File: config.mk
export PLATFORM = asap7
export DESIGN_NAME = led_pattern_gen
export DESIGN_NICKNAME = d
export VERILOG_FILES = /design/src/rtl/led_pattern_gen.sv
export SDC_FILE = /design/constraint.sdc
export NUM_CORES = 1
export LEC_CHECK = 0
export BUFFER_PORTS_ARGS = -buffer_cell BUFx4_ASAP7_75t_R
export CAP_MARGIN = 20
export CELL_PAD_IN_SITES_DETAIL_PLACEMENT = 1
export CELL_PAD_IN_SITES_GLOBAL_PLACEMENT = 2
export CORE_ASPECT_RATIO = 0.75
export CORE_MARGIN = 3
export CORE_UTILIZATION = 42
export CORNER = TC
export DETAILED_ROUTE_END_ITERATION = 8
export PLACE_DENSITY = 0.92
export SETUP_SLACK_MARGIN = 40.0
export SLEW_MARGIN = 20
export SYNTH_ARGS = -nofsm -noshare
export SYNTH_HDL_FRONTEND = slang
export SYNTH_SLANG_ARGS = --single-unit
File: constraint.sdc
# times in ps, capacitances in fF
create_clock -name clk -period 730 [get_ports clk]
set_input_delay 73 -clock clk [delete_from_list [all_inputs] [get_ports clk]]
set_output_delay 73 -clock clk [all_outputs]
set_load 3 [all_outputs]
File: src/rtl/led_pattern_gen.sv
// Parametrised LED pattern generator (BINARY / SCAN / FILL / BLINK) stepped by a prescaler tick.
// Optional feature macro: LED_PWM_EN adds a brightness port and PWM gating of the LED outputs.
module led_pattern_gen #(
    parameter int N_LEDS     = 8,
    parameter int PRESCALE_W = 18,
    parameter int PWM_W      = 4
) (
    input  logic              clk,
    input  logic              resetn,
    input  logic              en,
    input  logic [1:0]        mode,
    input  logic              mode_load,
`ifdef LED_PWM_EN
    input  logic [PWM_W-1:0]  brightness,
`endif
    output logic              tick,
    output logic              mode_ack,
    output logic [1:0]        cur_mode,
    output logic [N_LEDS-1:0] leds
);

    localparam int POS_W  = (N_LEDS > 1) ? $clog2(N_LEDS) : 1;
    localparam int FILL_W = $clog2(N_LEDS + 1);

    localparam logic [POS_W-1:0]  POS_LAST = POS_W'(N_LEDS - 1);
    localparam logic [FILL_W-1:0] FILL_MAX = FILL_W'(N_LEDS);

    typedef enum logic [1:0] {
        MODE_BINARY = 2'd0,
        MODE_SCAN   = 2'd1,
        MODE_FILL   = 2'd2,
        MODE_BLINK  = 2'd3
    } mode_e;

    logic [PRESCALE_W-1:0] prescaler;
    mode_e                 cur_mode_q;
    mode_e                 pend_mode;
    logic                  pend_valid;

    logic [N_LEDS-1:0]     step;
    logic [POS_W-1:0]      pos;
    logic                  dir_up;
    logic [FILL_W-1:0]     fill;
    logic                  phase;

    logic [N_LEDS-1:0]     pattern;

    // NOTE: all state below is sequential, so it uses non-blocking assignments only;
    // blocking here would let later statements see updated values within the same edge.
    always_ff @(posedge clk) begin
        if (!resetn) begin
            prescaler  <= '0;
            tick       <= 1'b0;
            mode_ack   <= 1'b0;
            cur_mode_q <= MODE_BINARY;
            pend_mode  <= MODE_BINARY;
            pend_valid <= 1'b0;
            step       <= '0;
            pos        <= '0;
            dir_up     <= 1'b1;
            fill       <= '0;
            phase      <= 1'b0;
        end else begin
            tick     <= 1'b0;
            mode_ack <= 1'b0;
            if (en) begin
                prescaler <= prescaler + 1'b1;
                tick      <= (prescaler == '1);

                if (tick) begin
                    if (pend_valid) begin
                        // Apply restarts the pattern instead of advancing it.
                        cur_mode_q <= pend_mode;
                        mode_ack   <= 1'b1;
                        pend_valid <= 1'b0;
                        step       <= '0;
                        pos        <= '0;
                        dir_up     <= 1'b1;
                        fill       <= '0;
                        phase      <= 1'b0;
                    end else begin
                        unique case (cur_mode_q)
                            MODE_BINARY: step <= step + 1'b1;
                            MODE_SCAN: begin
                                if (N_LEDS > 1) begin
                                    if (dir_up) begin
                                        if (pos == POS_LAST) begin
                                            dir_up <= 1'b0;
                                            pos    <= pos - 1'b1;
                                        end else begin
                                            pos <= pos + 1'b1;
                                        end
                                    end else begin
                                        if (pos == '0) begin
                                            dir_up <= 1'b1;
                                            pos    <= pos + 1'b1;
                                        end else begin
                                            pos <= pos - 1'b1;
                                        end
                                    end
                                end
                            end
                            MODE_FILL: fill <= (fill == FILL_MAX) ? '0 : fill + 1'b1;
                            MODE_BLINK: phase <= ~phase;
                            default: ;
                        endcase
                    end
                end

                // Placed after the apply so a load on a tick edge stays pending for the next tick.
                if (mode_load) begin
                    pend_mode  <= mode_e'(mode);
                    pend_valid <= 1'b1;
                end
            end
        end
    end

    // NOTE: pattern gets a default before the case so no path leaves it unassigned (no latch).
    always_comb begin
        pattern = '0;
        unique case (cur_mode_q)
            MODE_BINARY: pattern = step;
            MODE_SCAN: begin
                for (int i = 0; i < N_LEDS; i++) begin
                    pattern[i] = (pos == POS_W'(i));
                end
            end
            MODE_FILL: begin
                for (int i = 0; i < N_LEDS; i++) begin
                    pattern[i] = (FILL_W'(i) < fill);
                end
            end
            MODE_BLINK: pattern = {N_LEDS{phase}};
            default: pattern = '0;
        endcase
    end

    assign cur_mode = cur_mode_q;

`ifdef LED_PWM_EN
    logic [PWM_W-1:0] pwm_ctr;
    logic             pwm_on;

    always_ff @(posedge clk) begin
        if (!resetn) begin
            pwm_ctr <= '0;
        end else if (en) begin
            pwm_ctr <= pwm_ctr + 1'b1;
        end
    end

    // Full-scale brightness is forced on; otherwise the counter would leave one dark slot.
    assign pwm_on = (brightness == '1) || (pwm_ctr < brightness);
    assign leds   = pattern & {N_LEDS{pwm_on}};
`else
    assign leds = pattern;
`endif

endmodule

Word-level counts from Yosys, hierarchy flattened
Index checks and enable logic that the tools add are counted.

storage, ports and cells
  register bits after elaboration = 42
  input port bits = 6
  output and inout port bits = 12
  word-level logic and storage cells = 74

cells by class
  add/sub/neg operators = 5
  magnitude comparators = 8
  equality and inequality tests = 12
  muxes and demuxes = 21
  bitwise gates (word level) = 1
  reductions and logical operators = 16

operators with widths
  operator               number
  $pmux 8 s4             1
  $add 18x1->18 const B  1
  $eq 18x18->1 const B   1
  $reduce_and 3->1       6
  $lt 3x4->1 const A     4
  $mux 8                 2
  $mux 3                 5
  $eq 3x3->1 const B     4
  $mux 4                 3
  $mux 1                 10
  $reduce_bool 2->1      5
  $add 8x1->8 const B    1
  $lt 1x4->1 const A     2
  $lt 2x4->1 const A     2
  $eq 3x2->1 const B     2
  $reduce_and 2->1       3
  $add 4x1->4 const B    1
  $eq 2x2->1 const B     2
  $eq 4x4->1 const B     1
  $add 3x1->3 const B    1
  $eq 3x1->1 const B     1
  $logic_not 3->1        1
  $sub 3x1->3 const B    1
  $eq 2x1->1 const B     1
  2 further kinds        2

Depth between registers and ports, before layout
Gate-level depths: netlist of run 1.

  depth after elaboration = 5
  depth in mapped cells = 7
  mapped depth without buffers = 5

Worst setup path after synthesis of run 1
No wires, ideal clock.

  path type = register to register
  from = register prescaler[0]
  to = register prescaler[17]
  library setup time = 14.9 ps
  data arrival time = 292.7 ps
  path slack = 422.4 ps
  cell stages (with the launch flop) = 7
  clock period less this slack = 307.6 ps
  path through = DFFHQNx1 OR4x1 OR5x1 BUFx6f OR5x1 XOR2x2 AND2x4

between the ends
  word-level cells in the longest chain between the ends = 1

ends and longest elaborated chain
  item                      RTL line  text
  start: declaration        35        logic [PRESCALE_W-1:0] prescaler;
  start signal: assignment  67        prescaler <= prescaler + 1'b1;
  $add 18x1->18             67

Every way passes these cells.
A chain may end at the register's enable or synchronous reset.

Final worst setup path of run 1
  from = register cur_mode_q[0], in the netlist cur_mode[0]
  to = output leds[2]

between the ends
  word-level cells in the longest chain between the ends = 2
  elaborated cells on any way between the ends = 5
  those cells by class = eq/ne (3); mux (1); reduce/logical (1)

ends and longest elaborated chain
  item                                RTL line  text
  start: declaration                  36        mode_e cur_mode_q;
  start signal: assignment            73        cur_mode_q <= pend_mode;
  $eq 2x2->1 (tied with other cells)  122       unique case (cur_mode_q)
  $pmux 8 s4 (*)                      122
  end: declaration                    19        output logic [N_LEDS-1:0] leds

Mark *: on every way between the ends. The rest lies on a longest branch, timed or not.

==> results of run 1 <==
Yosys cell counts (2+ instances only):
master and instances:
XOR2x2 3, AO21x1 9, AND4x1 9, OA211x2 9, AOI21x1 2, AND3x1 24, OR2x2 12, OR5x1 5
NAND2x1 25, AND5x1 2, NOR2x1 6, INVx1 24, AO32x1 3, XNOR2x2 4, DFFHQNx1 42, OR3x1 23
INVx2 2, BUFx2 13, AND2x2 17, OA21x2 4, OAI21x1 8, OR4x1 9, AO221x1 4
report_power, final:
| part | internal [mW] | leakage [nW] | total (mW) | switching [mW] |
|---|---|---|---|---|
| Clock | 0.0118 | 0.699 | 0.0352 | 0.0234 |
| Combinational | 0.00212 | 25.1 | 0.00484 | 0.00270 |
| Sequential | 0.0682 | 9.21 | 0.0691 | 0.000912 |
worst max-delay path: cells and delay by family (launching register included):
| kind | cells | cell delay [ps] |
|---|---|---|
| flops | 1 | 106 |
| simple gates | 3 | 88 |
| buf+inv | 2 | 67 |
| compound gates | 1 | 31 |
cell families after synthesis:
logic type / Yosys count
and+or+nand+nor: 134
AOI/OAI and AO/OA: 43
DFF: 42
buffers and inverters: 41
xor gates and xnor gates: 7
routing by layer:
layer	vias up	track usage	part of all wire
M1	957	-	-
M2	1280	0.0907	0.49
M3	80	0.0598	0.43
M4	15	0.0126	0.064
M5	0	0.00807	0.020
M6	0	0	0
M7	-	0	0
worst paths after layout:
kind	end	depth (start not counted)
setup reg to reg	prescaler[17]	5
setup / recovery	leds[2]	6
hold reg to reg	prescaler[5]	2
hold / removal	pend_mode[0]	2
cell type report:
type | instances | area, um^2
tap | 54 | 1.57
inverter | 27 | 1.24
sequential | 42 | 12.2
clock inverter | 1 | 0.117
multi-input combinational | 184 | 18.5
timing repair buffer | 17 | 1.74
clock buffer | 7 | 0.554
fill | 523 | 38.4
flip-flops by register name, indices dropped and copies added, names as in the netlist, 2 cells and up:
| register | count |
|---|---|
| prescaler | 18 |
| step | 8 |
| fill | 4 |
| pos | 3 |
| cur_mode | 2 |
| pend_mode | 2 |
metrics by stage:
step	instances	cell area (um^2)
2_1_floorplan	267	33.1
3_3_place_gp	324	35.3
3_5_place_dp	324	35.3
4_1_cts	332	36.0
5_1_grt	332	36.0
6_report	332	36.0
==> metrics.txt, run 1 <==
status=completed; Port Buffers=17; Synth Instances=~270; via density per instance=approximately 7; Max Clk Rate=roughly 2.4 GHz; hold_buf cts=0; skew final=a little over 5 ps; Slowest Stage Delay on Critical Path=106 ps; Pre-antenna DRT Iters=4; CTS clock-pin slew for the worst setup and hold paths=about 40 ps; worst r2r src=prescaler[0]; WHS=~50 ps; most area-hungry cell type in the Yosys netlist=DFFHQNx1; Starting Density=0.445; syn_nets=273; post-synth cell types=31; DP HPWL=around 500 um; cell area after synthesis=between 30 and 40 um^2; Adder-Cell Fraction of Synth Area=0; Sum Neg Setup Slack=0 ps; Setup violations, final=0; setup ws final=roughly 310 ps; clock sink count=42; first-pass GRT wire length=approximately 1100 um; Rows=27; Chip Width=around 16 um; remaining antenna violation count after routing=0; Critical Path AT=approximately 350 ps; total power=roughly 110 uW; worst slew pin tran=165 ps; startpoint types=register; Period Utilization, post-route=0.578; Crit-path slowest cell=DFFHQNx1; max-slew violations=0; Clock Latency Late Sink=between 50 and 60 ps; PostCTS Resize Cnt=0; main combinational cell family by area after synthesis=simple AND/OR/NAND/NOR gates; die height=13.7 um; share of flip-flops with an asynchronous set or reset=0; vias post-DR=~2300; crit-path cells=INVx2 -> AND2x2 -> NOR3x1 -> OR2x2 -> AO221x1 -> BUFx4; GRT Total Usage=0.0352; TritonCTS Buffers=5; Layout area overhead=8.71%; DR WL M3=approximately 280 um; num ports=18; RSZ-0062 raised after global routing=no; full die area=223 um^2; DRC errors left=0; Routed Wire Length=645 um; hold crit path type=input port to register; nets@finish=between 200 and 300; Critical Path Start=cur_mode[0]; Layout Utilization=0.484; WL M4=slightly above 40 um; DRT iter0 DRCs=72; Setup WS pre-CTS=377 ps; most frequent cells in the layout=42 x DFFHQNx1, 25 x NAND2x1, 24 x INVx1, 24 x AND3x1, 23 x OR3x1; pin count of the biggest net entering global routing=41; most common cell after layout, fill and taps aside=DFFHQNx1; M2 WL=about 310 um; peak supply drop=0.847 mV; WL per Instance=1.94 um; LEAKAGE=roughly 35 nW; core area=about 74 um^2; CTS root buffer=BUFx2; post-synthesis sequential area ratio=0.370; hold path startpoint=mode[0]; Rel. slew slack=0.484; Post-CTS Repair Setup Buffers=0; post-synthesis xor/xnor area fraction=0.0339; top post-synthesis cells by area=DFFHQNx1 37%, NAND2x1 6.6%, AND3x1 6.3%, OR3x1 6.1%, AND2x2 4.5%; CTS tree=done; MaxCap Viol Count=0; post-synthesis compound-gate area fraction=0.154; deepest clock path buffer count=2; syn avg cell area=between 0.1 and 0.15 um^2; antenna diode count=0; layout cell share with drive strength beyond 1=0.288; number of global-route vias before repair=roughly 2200; pwr dens=about 3000 mW/mm^2; final hold violations=0; required time of the critical path=about 660 ps; Simple-Gate Fraction of Synth Area=0.372; Crit. End Element=output port; Synth top area share=0.370; GP Congestion=approximately 0.54; flops & latches, synth=between 40 and 50; Worst R2R Setup Slack=393 ps; Ys Warns=1; H-tree Lvls=2; worst-path maximum fanout=17; fin crit period=approximately 420 ps; Setup Crit Path Kind=register to output port; Main synth FF type=DFFHQNx1; gr ovfl total=0
(Power assumes the default switching activity.)
==> inputs of run 2 (changes only) <==
--- a/config.mk
+++ b/config.mk
@@ -11,10 +11,10 @@
 export CELL_PAD_IN_SITES_GLOBAL_PLACEMENT = 2
 export CORE_ASPECT_RATIO = 0.75
 export CORE_MARGIN = 3
-export CORE_UTILIZATION = 42
+export CORE_UTILIZATION = 36
 export CORNER = TC
 export DETAILED_ROUTE_END_ITERATION = 8
-export PLACE_DENSITY = 0.92
+export PLACE_DENSITY = 0.85
 export SETUP_SLACK_MARGIN = 40.0
 export SLEW_MARGIN = 20
 export SYNTH_ARGS = -nofsm -noshare
==> constraint.sdc (replaced) <==
# times in ps, capacitances in fF
create_clock -name clk -period 355 [get_ports clk]
set_input_delay 35.5 -clock clk [delete_from_list [all_inputs] [get_ports clk]]
set_output_delay 35.5 -clock clk [all_outputs]
set_load 3 [all_outputs]
==> run 2 against run 1 <==
  * Clock skew down 1.1 ps
  * First-iteration DRC count fell by 42%
  * Via count up 4.7%
  * Critical endpoint is now leds[3]
  * Critical path type unchanged
  * Sequential power grew 110%
  * Highest routed layer unchanged
==> metrics.txt, run 2 (synthesized netlist as in run 1, its figures left out) <==
max-slew violations=0 (unchanged); num ports=18 (unchanged); Clk pwr share=0.410 (was 0.322); core area=86.3 um^2 (was 74.4 um^2); first-pass GRT wire length=1140 um (was 1060 um); required time of the critical path=320 ps (was 657 ps); sw frac=0.218 (was 0.247); gr ovfl total=0 (unchanged); Filler cells=548 (was 523); startpoint types=register (unchanged); antenna diode count=0 (unchanged); worst slew pin tran=94.3 ps (was 165 ps); WHS=13.5 ps (was 49.5 ps); Rows=29 (was 27); Layout Utilization=0.456 (was 0.484); Setup Crit Path Kind=register to output port (unchanged); max FFs per register=18 (unchanged); dpl cells=331 (was 324); Pre-antenna DRT Iters=3 (was 4); GRT Total Usage=0.0354 (was 0.0352); Critical Path Start=cur_mode[0] (unchanged); layout cell share with drive strength beyond 1=0.352 (was 0.288); Multi-input gate area=18.9 um^2 (was 18.5 um^2); most common cell after layout, fill and taps aside=DFFHQNx1 (unchanged); skew final=3.98 ps (was 5.04 ps); Worst path most repeated cell=BUFx6f; Starting Density=0.384 (was 0.445); RSZ-0062 raised after global routing=yes (was no); Biggest register=prescaler (unchanged); Layout Cells excl Fill=356 (was 332); CTS root buffer=BUFx4 (was BUFx2); worst r2r src=prescaler[2] (was prescaler[0]); hold_buf cts=0 (unchanged); WP depth=6 (unchanged); Critical Path End=leds[3] (was leds[2]); register area=12.3 um^2 (was 12.2 um^2); pwr dens=6610 mW/mm^2 (was 3030 mW/mm^2); status=completed (unchanged); design area=39.3 um^2 (was 36.0 um^2); Flop pwr share=0.547 (was 0.633); TritonCTS Buffers=5 (unchanged); CTS tree=done (unchanged); CP top delay family=flip-flops (unchanged); Worst R2R Setup Slack=48 ps (was 393 ps); vias post-DR=2441 (was 2332); Chip Width=17.1 um (was 16.3 um); nets@finish=303 (was 283); WP buf/inv=3 (was 2); WL per Instance=1.98 um (was 1.94 um); fin crit period=roughly 320 ps; H-tree Lvls=2 (unchanged); CTS clock-pin slew for the worst setup and hold paths=27 ps (was 41 ps); via density per instance=6.86 (was 7.02); placed standard-cell area=35.7 um^2 (was 35.3 um^2); pin count of the biggest net entering global routing=41 (unchanged); Int Power=203 uW (was 82.1 uW); hold crit path type=input port to register (unchanged); LEAKAGE=42.9 nW (was 35.0 nW); FF-to-FF path depth=6 (was 5); final hold violations=0 (unchanged); DRC errors left=0 (unchanged); MaxCap Viol Count=0 (unchanged); total power=260 uW (was 109 uW); clock sink count=42 (unchanged); Crit. End Element=output port (unchanged); Rel. slew slack=0.705 (was 0.484); Logic pwr share=0.043 (was 0.044); most frequent cells in the layout=40 x DFFHQNx1, 25 x NAND2x1, 24 x INVx1 (was 42 x DFFHQNx1, 25 x NAND2x1, 24 x INVx1, 24 x AND3x1, 23 x OR3x1); Sum Neg Setup Slack=0 ps (unchanged); Layout area overhead=18.7% (was 8.71%); peak supply drop=4.13 mV (was 0.847 mV); die height=14.3 um (was 13.7 um); deepest clock path buffer count=2 (unchanged); crit-path cells=INVx2 -> BUFx6f -> AND3x4 -> AO33x2 -> OR3x1 -> BUFx6f (was INVx2 -> AND2x2 -> NOR3x1 -> OR2x2 -> AO221x1 -> BUFx4); full die area=244 um^2 (was 223 um^2); Max Clk Rate=~3.1 GHz; Setup violations, final=0 (unchanged); sw power=56.7 uW (was 27.0 uW); Port Buffers=17 (unchanged); DRT iter0 DRCs=42 (was 72); Period Utilization, post-route=0.900; setup ws final=35.4 ps (was 308 ps); Routed Wire Length=704 um (was 645 um); worst-path maximum fanout=4 (was 17); DP HPWL=510 um (was 496 um); remaining antenna violation count after routing=0 (unchanged); Critical Path AT=284 ps (was 349 ps); Slowest Stage Delay on Critical Path=69 ps (was 106 ps); Setup WS pre-CTS=28.1 ps (was 377 ps); GP Congestion=0.543 (was 0.539); Crit-path slowest cell=DFFHQNx1 (unchanged); Clock Latency Late Sink=58 ps (was 55 ps); largest registers=prescaler: 18 flops, step: 8 flops, fill: 4 flops (unchanged); worst r2r dst=prescaler[15] (was prescaler[17]); number of global-route vias before repair=2310 (was 2203)
run 2: cell types whose count changed in the layout (fill, tap and decap cells not counted), moves of 2 or more:
cell      previous run  this run
AND3x4               0         2
AND3x1              24        22
DFFHQNx1            42        40
BUFx6f               0         9
DFFHQNx2             0         2
BUFx3                0        14
BUFx2                6         1
run 2: area by class of cell:
class                   count  area share
clock buffers               7      0.0260
clock inverters             1     0.00185
inverters                  27      0.0315
multi-input cells         184       0.480
flip-flops and latches     42       0.312
well taps                  58      0.0430
repair buffers             37       0.106
run 2: how the worst min path moves through the flow:
| stage | start | to | slack [ps] | cells after the start |
|---|---|---|---|---|
| CTS | mode[1] | pend_mode[1] | 12 | 2 |
| floorplan | resetn | fill[2] | 49 | 2 |
| detailed placement | prescaler[5] | prescaler[5] | 65 | 2 |
| global placement | prescaler[5] | prescaler[5] | 65 | 2 |
| finish | mode[1] | pend_mode[1] | 14 | 2 |
| global route | mode[1] | pend_mode[1] | 10 | 2 |
run 2: per-layer routing:
metal / routed length (um) / part of all wire / GRT usage / vias to the layer above
M4: 47 / 0.067 / 0.0165 / 17
M7: 0 / 0 / 0 / -
M5: 14 / 0.020 / 0.00847 / 0
M3: 319 / 0.45 / 0.0622 / 71
M2: 323 / 0.46 / 0.0855 / 1356
M1: - / - / - / 997
M6: 0 / 0 / 0 / 0
run 2: power groups by stage:
stage | logic, mW | clock network (mW) | registers [mW]
final | 0.0113 | 0.106 | 0.142
after global routing | 0.0120 | 0.113 | 0.142
after CTS | 0.0109 | 0.108 | 0.142
after detailed placement | 0.0109 | 0 | 0.148
after global placement | 0.0108 | 0 | 0.148
after floorplan | 0.00892 | 0 | 0.148
run 2: what timing repair did:
| action | in CTS | in global routing |
|---|---|---|
| pin swaps | 4 | 2 |
| endpoints found under the setup margin | 10 | 9 |
| setup buffers | 16 | 1 |
| gates resized for setup | 16 | 3 |
==> inputs of run 3 (changes only) <==
==> config.mk (replaced) <==
export PLATFORM = asap7
export DESIGN_NAME = led_pattern_gen
export DESIGN_NICKNAME = d
export VERILOG_FILES = /design/src/rtl/led_pattern_gen.sv
export SDC_FILE = /design/constraint.sdc
export NUM_CORES = 1
export LEC_CHECK = 0
export CAP_MARGIN = 20
export CELL_PAD_IN_SITES_DETAIL_PLACEMENT = 1
export CELL_PAD_IN_SITES_GLOBAL_PLACEMENT = 2
export CORE_ASPECT_RATIO = 0.75
export CORE_MARGIN = 3
export CORE_UTILIZATION = 37
export CORNER = TC
export DETAILED_ROUTE_END_ITERATION = 8
export DONT_BUFFER_PORTS = 1
export PLACE_DENSITY = 0.84
export SETUP_SLACK_MARGIN = 40.0
export SKIP_CTS_REPAIR_TIMING = 1
export SLEW_MARGIN = 20
export SYNTH_ARGS = -nofsm -noshare
export SYNTH_HDL_FRONTEND = slang
export SYNTH_SLANG_ARGS = --single-unit
==> constraint.sdc (replaced) <==
# times in ps, capacitances in fF
create_clock -name clk -period 355 [get_ports clk]
set_input_delay 71 -clock clk [delete_from_list [all_inputs] [get_ports clk]]
set_output_delay 71 -clock clk [all_outputs]
set_load 3 [all_outputs]
==> run 3 against run 2 <==
  * Cell count shrank 2.8%
  * Sequential share of layout area up 0.92 points
  * Highest routed layer unchanged
  * Non-clock buffer count fell by 10
  * Final area decreased by 2.9%
  * Worst setup slack got worse by 17 ps
  * Clock skew rose by 0.29 ps
==> metrics.txt, run 3 (synthesized netlist as in run 1, its figures left out) <==
Pre-antenna DRT Iters=2 (was 3); status=completed (unchanged); worst-path maximum fanout=6 (was 4); most common cell after layout, fill and taps aside=DFFHQNx1 (unchanged); deepest clock path buffer count=2 (unchanged); Setup violations, final=0 (unchanged); MaxCap Viol Count=0 (unchanged); largest registers=prescaler: 18 flops, step: 8 flops, fill: 4 flops (unchanged); design area=38.2 um^2 (was 39.3 um^2); CTS root buffer=BUFx4 (unchanged); DRT iter0 DRCs=57 (was 42); TritonCTS Buffers=5 (unchanged); CTS tree=done (unchanged); pwr dens=6680 mW/mm^2 (was 6610 mW/mm^2); placed standard-cell area=34.2 um^2 (was 35.7 um^2); total power=255 uW (was 260 uW); skew final=4.27 ps (was 3.98 ps); vias post-DR=2403 (was 2441); Port Buffers=0 (was 17); RSZ-0062 raised after global routing=yes (unchanged); full die area=240 um^2 (was 244 um^2); LEAKAGE=40.6 nW (was 42.9 nW); layout cell share with drive strength beyond 1=0.337 (was 0.352); via density per instance=6.95 (was 6.86); worst slew pin tran=91.6 ps (was 94.3 ps); WL per Instance=2.03 um (was 1.98 um); antenna diode count=0 (unchanged); DRC errors left=0 (unchanged); GRT Total Usage=0.0343 (was 0.0354); first-pass GRT wire length=1070 um (was 1140 um); remaining antenna violation count after routing=0 (unchanged); final hold violations=0 (unchanged); gr ovfl total=0 (unchanged); number of global-route vias before repair=2143 (was 2310); max-slew violations=0 (unchanged); hold crit path type=input port to register (unchanged); DP HPWL=502 um (was 510 um); startpoint types=register (unchanged); max FFs per register=18 (unchanged); H-tree Lvls=2 (unchanged); Sum Neg Setup Slack=0 ps (unchanged); Filler cells=545 (was 548); nets@finish=293 (was 303); Routed Wire Length=702 um (was 704 um); Layout area overhead=15.3% (was 18.7%); Critical Path AT=265 ps (was 284 ps); Setup WS pre-CTS=28.7 ps (was 28.1 ps); most frequent cells in the layout=40 x DFFHQNx1, 25 x NAND2x1, 23 x INVx1, 23 x OR3x1, 22 x AND3x1 (was 40 x DFFHQNx1, 25 x NAND2x1, 24 x INVx1); WHS=11.0 ps (was 13.5 ps); Biggest register=prescaler (unchanged); Rel. slew slack=0.714 (was 0.705); Max Clk Rate=2.97 GHz (was 3.13 GHz); core area=85.0 um^2 (was 86.3 um^2); CTS clock-pin slew for the worst setup and hold paths=27 ps (about the same); GP Congestion=0.545 (was 0.543); required time of the critical path=284 ps (was 320 ps); Chip Width=16.9 um (was 17.1 um); Rows=29 (unchanged); fin crit period=336 ps (was 320 ps); Clock Latency Late Sink=58 ps (about the same); Crit. End Element=output port (unchanged); clock sink count=42 (unchanged); pin count of the biggest net entering global routing=41 (unchanged); setup ws final=18.7 ps (was 35.4 ps); num ports=18 (unchanged); peak supply drop=2.60 mV (was 4.13 mV); Period Utilization, post-route=0.947 (was 0.900); die height=14.2 um (was 14.3 um); Starting Density=0.390 (was 0.384); Setup Crit Path Kind=register to output port (unchanged)
-- run 3: cell count changes in the layout (fill, tap and decap cells not counted), sizes merged --
cell and change:
BUF -10
-- run 3: through the flow --
stage / std cells / utilization
6_report: 346 / 0.449
3_3_place_gp: 316 / 0.403
3_5_place_dp: 316 / 0.403
5_1_grt: 346 / 0.449
2_1_floorplan: 267 / -
4_1_cts: 324 / 0.416
-- run 3: path summary, 6_finish.rpt --
check | from | end | slack, ps | cells after the start
worst max-delay path | cur_mode[1] | leds[3] | 19 | 4
worst min-delay path | resetn | prescaler[1] | 11 | 1
worst max register to register | prescaler[0] | prescaler[11] | 47 | 6
worst min register to register | prescaler[14] | prescaler[14] | 66 | 2
-- run 3: cell type report --
class                      count  area (um^2)  area share
timing repair buffer          27         2.93      0.0767
inverter                      27         1.25      0.0328
clock buffer                   7         1.02      0.0267
tap                           58         1.69      0.0443
clock inverter                 1       0.0729     0.00191
sequential                    42         12.3       0.321
multi-input combinational    184         18.9       0.496
-- run 3: critical path: stages, from the launching register on --
cell and delay [ps]:
DFFHQNx2 80, BUFx6f 28, AND3x2 20, AO33x2 38
OR3x1 40
-- run 3: metal layers --
metal  up-vias  share of wire  GRT usage  wire (um)
M6           0              0          0          0
M4          19          0.063     0.0161         44
M3          65           0.46     0.0600        323
M1         976              -          -          -
M2        1343           0.45     0.0824        314
M7           -              0          0          0
M5           0          0.028    0.00824         20
-- run 3: report_power, final --
part | internal [mW] | switching, mW
clock | 0.0574 | 0.0477
sequential | 0.141 | 0.00177
combinational | 0.00415 | 0.00343
total | 0.202 | 0.0529
